File: src/rtl/pairhmm_work_dispatcher.sv
// Dispatches buffered PairHMM work requests to one of NUM_CHANNELS compute cores,
// tracking per-core in-flight credits and choosing cores round-robin or least-loaded.
module pairhmm_work_dispatcher #(
  parameter int NUM_CHANNELS    = 4,
  parameter int REQ_WIDTH       = 128,
  parameter int FIFO_DEPTH      = 16,
  parameter int MAX_OUTSTANDING = 2
) (
  input  logic                          clk_main_a0,
  input  logic                          rst_main_n,
  input  logic                          in_valid,
  output logic                          in_ready,
  input  logic [REQ_WIDTH-1:0]          in_req,
  input  logic                          policy,
  output logic [NUM_CHANNELS-1:0]       ch_valid,
  input  logic [NUM_CHANNELS-1:0]       ch_ready,
  output logic [REQ_WIDTH-1:0]          ch_req,
  input  logic [NUM_CHANNELS-1:0]       ch_done,
  output logic [$clog2(FIFO_DEPTH):0]   fifo_count,
  output logic [7:0]                    outstanding_total,
  output logic                          idle,
  output logic                          err_underflow
);

  localparam int AW  = $clog2(FIFO_DEPTH);
  localparam int CW  = AW + 1;
  localparam int CHW = $clog2(NUM_CHANNELS);
  localparam logic [3:0] C_MAX = 4'(MAX_OUTSTANDING);

  typedef enum logic {ST_EMPTY, ST_HOLD} state_t;

  state_t                  r_state, w_state_next;
  logic [REQ_WIDTH-1:0]    r_mem [FIFO_DEPTH];
  logic [AW-1:0]           r_wr_ptr, r_rd_ptr;
  logic [CW-1:0]           r_count, w_count_next;
  logic                    r_in_ready;
  logic [CHW-1:0]          r_ch, r_rr;
  logic [REQ_WIDTH-1:0]    r_req;
  logic [3:0]              r_cnt [NUM_CHANNELS];
  logic [3:0]              w_cnt_next [NUM_CHANNELS];
  logic                    r_err, r_idle;
  logic [7:0]              r_total, w_total_next;

  logic                    w_push, w_hs, w_load, w_uflow;
  logic [NUM_CHANNELS-1:0] w_inc, w_elig;
  logic [CHW-1:0]          w_rr_sel, w_ll_sel, w_sel;
  logic [3:0]              w_best;

  assign w_push = in_valid & r_in_ready;
  assign w_hs   = (r_state == ST_HOLD) && ch_ready[r_ch];
  assign w_inc  = w_hs ? (NUM_CHANNELS'(1) << r_ch) : '0;

  // A done with no credit and no same-cycle handshake clamps at zero and flags underflow.
  always_comb begin
    w_uflow = 1'b0;
    for (int i = 0; i < NUM_CHANNELS; i++) begin
      w_cnt_next[i] = r_cnt[i];
      if (w_inc[i] && !ch_done[i]) begin
        w_cnt_next[i] = r_cnt[i] + 4'd1;
      end else if (!w_inc[i] && ch_done[i]) begin
        if (r_cnt[i] == 4'd0) w_uflow = 1'b1;
        else                  w_cnt_next[i] = r_cnt[i] - 4'd1;
      end
      w_elig[i] = (w_cnt_next[i] < C_MAX);
    end
  end

  always_comb begin
    w_rr_sel = '0;
    for (int off = NUM_CHANNELS - 1; off >= 0; off--) begin
      if (w_elig[(int'(r_rr) + off) % NUM_CHANNELS])
        w_rr_sel = CHW'((int'(r_rr) + off) % NUM_CHANNELS);
    end
    // Strict less-than keeps the lowest index on ties.
    w_ll_sel = '0;
    w_best   = 4'hF;
    for (int i = 0; i < NUM_CHANNELS; i++) begin
      if (w_elig[i] && (w_cnt_next[i] < w_best)) begin
        w_best   = w_cnt_next[i];
        w_ll_sel = CHW'(i);
      end
    end
  end

  assign w_sel  = policy ? w_ll_sel : w_rr_sel;
  assign w_load = (r_count != '0) && (|w_elig) && ((r_state == ST_EMPTY) || w_hs);
  assign w_count_next = r_count + CW'(w_push) - CW'(w_load);

  always_comb begin
    w_total_next = '0;
    for (int i = 0; i < NUM_CHANNELS; i++) begin
      w_total_next = w_total_next + 8'(w_cnt_next[i]);
    end
  end

  always_comb begin
    w_state_next = r_state;
    case (r_state)
      ST_EMPTY: if (w_load) w_state_next = ST_HOLD;
      ST_HOLD:  if (!w_load && w_hs) w_state_next = ST_EMPTY;
      default:  w_state_next = ST_EMPTY;
    endcase
  end

  always_ff @(posedge clk_main_a0) begin
    if (w_push) r_mem[r_wr_ptr] <= in_req;
  end

  always_ff @(posedge clk_main_a0 or negedge rst_main_n) begin
    if (!rst_main_n) begin
      r_wr_ptr   <= '0;
      r_rd_ptr   <= '0;
      r_count    <= '0;
      r_in_ready <= 1'b0;
      r_state    <= ST_EMPTY;
      r_ch       <= '0;
      r_req      <= '0;
      r_rr       <= '0;
      for (int i = 0; i < NUM_CHANNELS; i++) r_cnt[i] <= '0;
      r_err      <= 1'b0;
      r_total    <= '0;
      r_idle     <= 1'b0;
    end else begin
      if (w_push) r_wr_ptr <= r_wr_ptr + AW'(1);
      if (w_load) r_rd_ptr <= r_rd_ptr + AW'(1);
      r_count    <= w_count_next;
      r_in_ready <= (w_count_next != CW'(FIFO_DEPTH));
      r_state    <= w_state_next;
      if (w_load) begin
        r_ch  <= w_sel;
        r_req <= r_mem[r_rd_ptr];
        r_rr  <= (w_sel == CHW'(NUM_CHANNELS - 1)) ? '0 : w_sel + CHW'(1);
      end
      for (int i = 0; i < NUM_CHANNELS; i++) r_cnt[i] <= w_cnt_next[i];
      if (w_uflow) r_err <= 1'b1;
      r_total    <= w_total_next;
      r_idle     <= (w_count_next == '0) && (w_state_next == ST_EMPTY) && (w_total_next == '0);
    end
  end

  assign in_ready          = r_in_ready;
  assign ch_valid          = (r_state == ST_HOLD) ? (NUM_CHANNELS'(1) << r_ch) : '0;
  assign ch_req            = r_req;
  assign fifo_count        = r_count;
  assign outstanding_total = r_total;
  assign idle              = r_idle;
  assign err_underflow     = r_err;

endmodule

File: config.mk
export PLATFORM = ihp-sg13g2
export DESIGN_NAME = pairhmm_work_dispatcher
export DESIGN_NICKNAME = d
export VERILOG_FILES = /design/src/rtl/pairhmm_work_dispatcher.sv
export SDC_FILE = /design/constraint.sdc
export NUM_CORES = 2
export LEC_CHECK = 0
export BUFFER_PORTS_ARGS = -buffer_cell sg13g2_buf_2
export CAP_MARGIN = 20
export CORE_AREA = 24 24 576 579
export CTS_CLUSTER_DIAMETER = 100
export DETAILED_ROUTE_END_ITERATION = 8
export DIE_AREA = 0 0 600 603
export GPL_TIMING_DRIVEN = 0
export HOLD_SLACK_MARGIN = 0.08
export PLACE_DENSITY = 0.87
export RECOVER_POWER = 50
export SLEW_MARGIN = 20
export SYNTH_ARGS = -nofsm -noshare
export SYNTH_HDL_FRONTEND = slang
export SYNTH_SLANG_ARGS = --single-unit
File: constraint.sdc
create_clock -name clk_main_a0 -period 4 [get_ports clk_main_a0]
set_input_delay 0.6 -clock clk_main_a0 [delete_from_list [all_inputs] [get_ports clk_main_a0]]
set_output_delay 0.6 -clock clk_main_a0 [all_outputs]
set_load 0.1 [all_outputs]
Word-level counts from Yosys, hierarchy flattened

Memories as Yosys holds them, arrays and structs flattened. A register that Yosys moved wholly into a read port is not among the register bits.
Cells that the tools add are included.

Register bits after elaboration: 44
ROM bits: 0
Memories kept: 1
Output and inout port bits: 148
Input port bits: 140
Memory bits (writable): 2,048
Latch bits: 0
Word-level logic and storage cells: 152

Memories:

| memory | words | bits a word | rd ports | clocked after memory_dff | wr ports | RTL line | source |
|---|---|---|---|---|---|---|---|
| r_mem  | 16    | 128         | 1        | 1                        | 1        | 33       | `logic [REQ_WIDTH-1:0] r_mem [FIFO_DEPTH];` |

Equal/unequal tests: 2
Div/mod/pow operators: 0
$lt $le $gt $ge: 13
Add/sub/neg operators: 19
Mux-type cells: 56
Bitwise operators: 6
Multiply operators: 0
Reduce and logical (&&, ||, !) cells: 40
Shift operators: 1

Operators with widths:

| kind                | count |
|---|---|
| $mux 4              | 17 |
| $mux 1              | 25 |
| $add 4x1->4 const B | 6 |
| $logic_and 1x1->1   | 18 |
| $logic_not 4->1     | 4 |
| $lt 4x2->1 const B  | 4 |
| $mux 2              | 8 |
| $sub 4x1->4 const B | 4 |
| $lt 3x4->1 const B  | 3 |
| $lt 4x4->1          | 3 |
| $bmux 1 s2          | 5 |
| $logic_not 1->1     | 10 |
| $logic_not 8->1     | 1 |
| $add 6x4->7         | 1 |
| $add 5x4->6         | 1 |
| $lt 2x3->1 const B  | 2 |
| $reduce_or 2->1     | 3 |
| $add 4x4->5         | 1 |
| $add 5x1->5         | 1 |
| $logic_not 5->1     | 1 |
| $ne 5x5->1 const B  | 1 |
| $reduce_bool 5->1   | 1 |
| $sub 5x1->5         | 1 |
| $add 2x1->2 const B | 2 |
| other kinds (10)    | 14 |

Logic depth before layout (Yosys ltp)

Word-level depth: 23
Mapped depth: 17
Depth with buffers taken out: 12

Least setup slack after synthesis

No wires, ideal clock.

Kind: input port to flip-flop
Start point: in ch_ready[0]
End point: reg r_idle, in the netlist idle
Slack: 1,597 ps
Library setup time: 135 ps
Stages: 15
Data arrival time: 2,268 ps
Required time: 3,865 ps
Path buffers: 4
Cell sequence: nand2b_1 > buf_2 > o21ai_1 > a21oi_2 > a221oi_1 > buf_4 > nand3_1 > buf_4 > o21ai_1 > buf_8 > xnor2_1 > a221oi_1 > or4_1 > or3_1 > nor4_2

Longest elaborated chain between the ends: 19
Elaborated cells between the ends (all ways): 46
Classes of those cells: 4 x add/sub; 4 x order compare; 14 x mux; 1 x bitwise; 23 x reduce/logical

RTL lines:

| what                                                                 | RTL line | source |
|---|---|---|
| from (decl)                                                          | 16       | `input logic [NUM_CHANNELS-1:0] ch_ready,` |
| $bmux 1 s2 *                                                         | 50       | `assign w_hs = (r_state == ST_HOLD) && ch_ready[r_ch];` |
| $mux 1 (implied by the code) *                                       | 50       |  |
| $logic_and 1x1->1 *                                                  | 50       |  |
| parallel branches: the longest is 15 deep, another holds $add 6x4->7 | n/a      |  |
| $logic_and 1x1->1 *                                                  | 137      | `r_idle <= (w_count_next == '0) && (w_state_next == ST_EMPTY) && (w_total_next == '0);` |
| to (signal assigned)                                                 | 137      |  |
| to (decl)                                                            | 41       | `logic r_err, r_idle;` |

Every way passes the cells marked *. The select of a mux whose other input is x is not followed.
A chain may end at the register's enable or synchronous reset.

Final worst setup path

Start point: reg r_ch[1]
End point: reg r_req[108], in the netlist ch_req[108] (read register of r_mem)

Longest elaborated chain between the ends: 12
Elaborated cells between the ends (all ways): 33
Classes of those cells: 4 x order compare; 1 x shift; 11 x mux; 17 x reduce/logical

RTL lines:

| what                         | RTL line | source |
|---|---|---|
| from (decl)                  | 37       | `logic [CHW-1:0] r_ch, r_rr;` |
| from (signal assigned)       | 130      | `r_ch <= w_sel;` |
| $bmux 1 s2                   | 50       |  |
| $mux 1 (implied by the code) | 50       |  |
| $logic_and 1x1->1            | 50       |  |
| $mux 4                       | 51       | `assign w_inc = w_hs ? (NUM_CHANNELS'(1) << r_ch) : '0;` |
| $logic_not 1->1              | 60       | `end else if (!w_inc[i] && ch_done[i]) begin` |
| $logic_and 1x1->1            | 60       |  |
| $mux 4                       | 60       |  |
| $mux 4                       | 58       | `if (w_inc[i] && !ch_done[i]) begin` |
| $lt 4x2->1                   | 64       | `w_elig[i] = (w_cnt_next[i] < C_MAX);` |
| $reduce_or 4->1              | 86       | `assign w_load = (r_count != '0) && (\|w_elig) && ((r_state == ST_EMPTY) \|\| w_hs);` |
| $logic_and 1x1->1            | 86       |  |
| $logic_and 1x1->1 *          | 86       |  |
| to (decl)                    | 38       | `logic [REQ_WIDTH-1:0] r_req;` |

Every way passes the cells marked *; elsewhere a longest branch is shown, timed or not. The select of a mux whose other input is x is not followed.

==> results.py <==
metrics = {
    "outcome": {
        "status": "complete, but fails checks",
        "failed_checks": "max-fanout violations",
    },
    "drt": {
        "ant_nets": 0,
        "dr.pass1.iters": 5,
        "vias": 60686,
        "vias_per_cell": 6.51,
        "wirelength_um": 383000,
        "drt-initial-drc-count": 3547,
        "drc": 0,
        "avgRoutedWirePerCell_um": 41.1,
    },
    "setup_path": {
        "cp_data_required_time_ns": 4.33,
        "r2r-end": "ch_req[108]",
        "critPathArrivalTime_ns": 4.07,
        "ff2ff_path_depth": 19,
        "path_cells": "buf_16 -> buf_1 -> nor2b_1 -> buf_4 -> buf_1 -> a21o_1 -> buf_1 -> a21oi_1 -> o21ai_1 -> buf_1 -> nand3_1 -> o21ai_1 -> buf_8 -> buf_1 -> buf_2 -> buf_4 -> buf_2 -> buf_2 -> mux2_1",
        "crit_family": "buffers and inverters",
        "slowest_stage": "buf_2",
        "critical_path_class": "reg -> reg",
        "start_kind": "flop",
        "crit_fanout": 8,
        "worst-path-stages": 19,
        "path_buf_inv": 12,
        "startpoint": "r_ch[1]",
        "r2r-start": "r_ch[1]",
        "cp_common_cell": "buf_1",
        "slowest_delay_ns": 0.34,
        "reg2reg_slack_ns": 0.26,
        "end_kind": "flop",
    },
    "logic_synthesis": {
        "synth.area.mux_share_pct": 35.1,
        "ys_warn_count": 1,
        "synth_top_area_cell": "dfrbpq_1",
        "synth_cells": 6175,
        "synthTopCellsByArea": "dfrbpq_1 (60%), mux2_1 (22%), mux4_1 (13%)",
        "synth_ff_type": "dfrbpq_1",
        "avgSynthCellArea_um2": 29.5,
        "synth_area_um2": 182000,
        "synth.lib_cells_used.distinct": 40,
        "synth_xor_area_share_pct": 0.271,
        "synth_compound_area_share_pct": 0.596,
        "ys_top_cells_by_count": "dfrbpq_1 (2219), mux2_1 (2181), buf_1 (711)",
        "ys_ff_latch": 2219,
        "synth_top_area_share_pct": 59.7,
        "post-synth-top-count-cell": "dfrbpq_1",
        "synth_comb_area_leader": "multiplexers",
        "yosys.area_share.simple_pct": 1.04,
        "yosysSeqAreaShare_pct": 59.7,
    },
    "sta": {
        "fmax_mhz": 268,
        "finalHoldViolCount": 0,
        "finalSetupViolCount": 0,
        "drv_fanout": 4,
        "max_slew.worst_pin.slew_ns": 0.882,
        "period_minus_slack_ns": 3.74,
        "worst_clock_skew_ns": 0.0158,
        "holdWs_ns": 0.311,
        "fin_crit_sh_pct": 93.4,
        "slew_headroom_pct": 64.8,
        "rsz0062_at_grt": "false",
        "maxSlewViolCount": 0,
    },
    "cts": {
        "cts_buffer_depth": 4,
        "numCtsBuffers": 359,
        "cts_tree": "done",
        "clock_latency_ns": 0.46,
        "clock-sinks": 2219,
        "cts_max_level": 6,
        "postCtsSetupBuffers": 0,
        "cts_root_buffer": "buf_16",
        "clk_pin_slew_ns": 0.02,
    },
    "final_layout": {
        "fill_cells": 11051,
        "area_growth_pct": 20.9,
        "drive_gt1_share_pct": 4.88,
        "multi_input_area_um2": 67400,
        "seqCellArea_um2": 109000,
        "layout.nets": 9404,
    },
    "pwr": {
        "fin_total_pwr_mw": 98.7,
        "vdd_drop_max_mv": 9.46,
        "power_density_nw_per_um2": 449,
        "p_leak_nw": 7170,
    },
    "global_route": {
        "grt_max_degree": 17,
        "antenna_found_initial": 19,
        "grt_usage_pct": 13.3,
        "grt_pass1_wl_um": 551000,
        "grt_pass1_vias": 63621,
        "overflow": 0,
    },
    "worst_hold_path": {
        "min_path_type": "reg -> reg",
        "holdPathEnd": "ch_req[41]",
        "min-delay-start": "ch_req[41]",
        "hold_depth": 1,
    },
    "place": {
        "dp_hpwl_um": 281000,
        "port_buffers": 154,
        "gp_congestion": 0.499,
    },
    "die": {
        "die_area_um2": 362000,
        "boundaryPins": 288,
        "die_width_um": 600,
        "tapCellCount": 0,
        "initial_core_util_pct": 59.7,
        "rows": 146,
        "die_h_um": 603,
        "core_area_um2": 305000,
    },
    "job": {
        "maxCapViolCount": 0,
    },
}
[metrics by stage]
step / std cells / TNS [ns] / instance area (um2) / util (%) / setup slack [ns]
final: 9323 / 0 / 220000 / 72.2 / 0.263
after detailed placement: 8899 / -10.73 / 202000 / 66.3 / -0.439
after global placement: 8377 / 0 / 198000 / 65.1 / 0.454
after global routing: 9316 / 0 / 220000 / 72.2 / 0.0716
after floorplan: 8223 / 0 / 197000 / - / 1.60
after CTS: 9303 / 0 / 220000 / 72.3 / 0.0795
[kinds of logic after synthesis]
logic type      count (synthesis)
compound gates                104
simple gates                  206
buf+inv                       789
other cells                     2
mux                          2821
xor+xnor                       34
flops                        2219
[worst max-delay path by stage]
stage	endpoint	slack (ns)
global route	ch_req[104]	0.07
detailed placement	ch_req[105]	-0.44
global placement	ch_req[111]	0.45
CTS	ch_req[56]	0.08
finish	ch_req[108]	0.26
floorplan	idle	1.60
[what timing repair did]
item / in CTS / in global routing
gates resized for setup: 2 / 3
pin swaps: 0 / 0
setup endpoints to repair: 40 / 35
hold buffers: 0 / 0
[placed cells by master (no fill, tap or decap), types with 2 or more instances in the layout]
cell,count
buf_16,402
nand4_1,7
nor2b_1,5
nor3_1,18
a21o_1,14
nor2_1,46
or3_1,2
nand2b_1,16
tiehi,2048
buf_2,37
a21oi_1,27
inv_2,3
xor2_1,3
mux2_1,2181
a22oi_1,8
tielo,2
nand2_1,35
inv_1,37
a221oi_1,13
buf_4,4
antennanp,16
nand3_1,25
nand3b_1,5
mux4_1,640
and2_1,11
dfrbpq_1,2219
buf_8,2
and3_1,6
o21ai_1,41
xnor2_1,31
or2_1,3
buf_1,1388
nor4_1,15
and4_1,6
[power by group]
| group | switching [mW] | internal, mW |
|---|---|---|
| combinational | 13.2 | 15.7 |
| sequential | 3.73 | 44.5 |
| clock | 6.99 | 14.6 |
[flip-flops by register name (all words and copies together), names as in the netlist, 4 cells and up]
signal and count:
r_rd_ptr 4, fifo_count 5, ch_req 128, r_mem 2048
outstanding_total 6, r_cnt 16, r_wr_ptr 4
[routing by layer]
layer,track usage (%),wire [um]
Metal2,33.5,207000
Metal5,0.153,1360
Metal4,0.827,14700
Metal3,20.0,160000
[area by class of cell]
class,count,area share (%)
flip-flops and latches,2219,49.4
multi-input cells,3165,30.6
clock buffers,401,8.27
tie cells,2050,6.76
plain buffers,752,2.55
repair buffers,680,2.25
inverters,37,0.0923
diodes,16,0.0396
clock inverters,3,0.00907
Power figures use the tool's default switching activity.
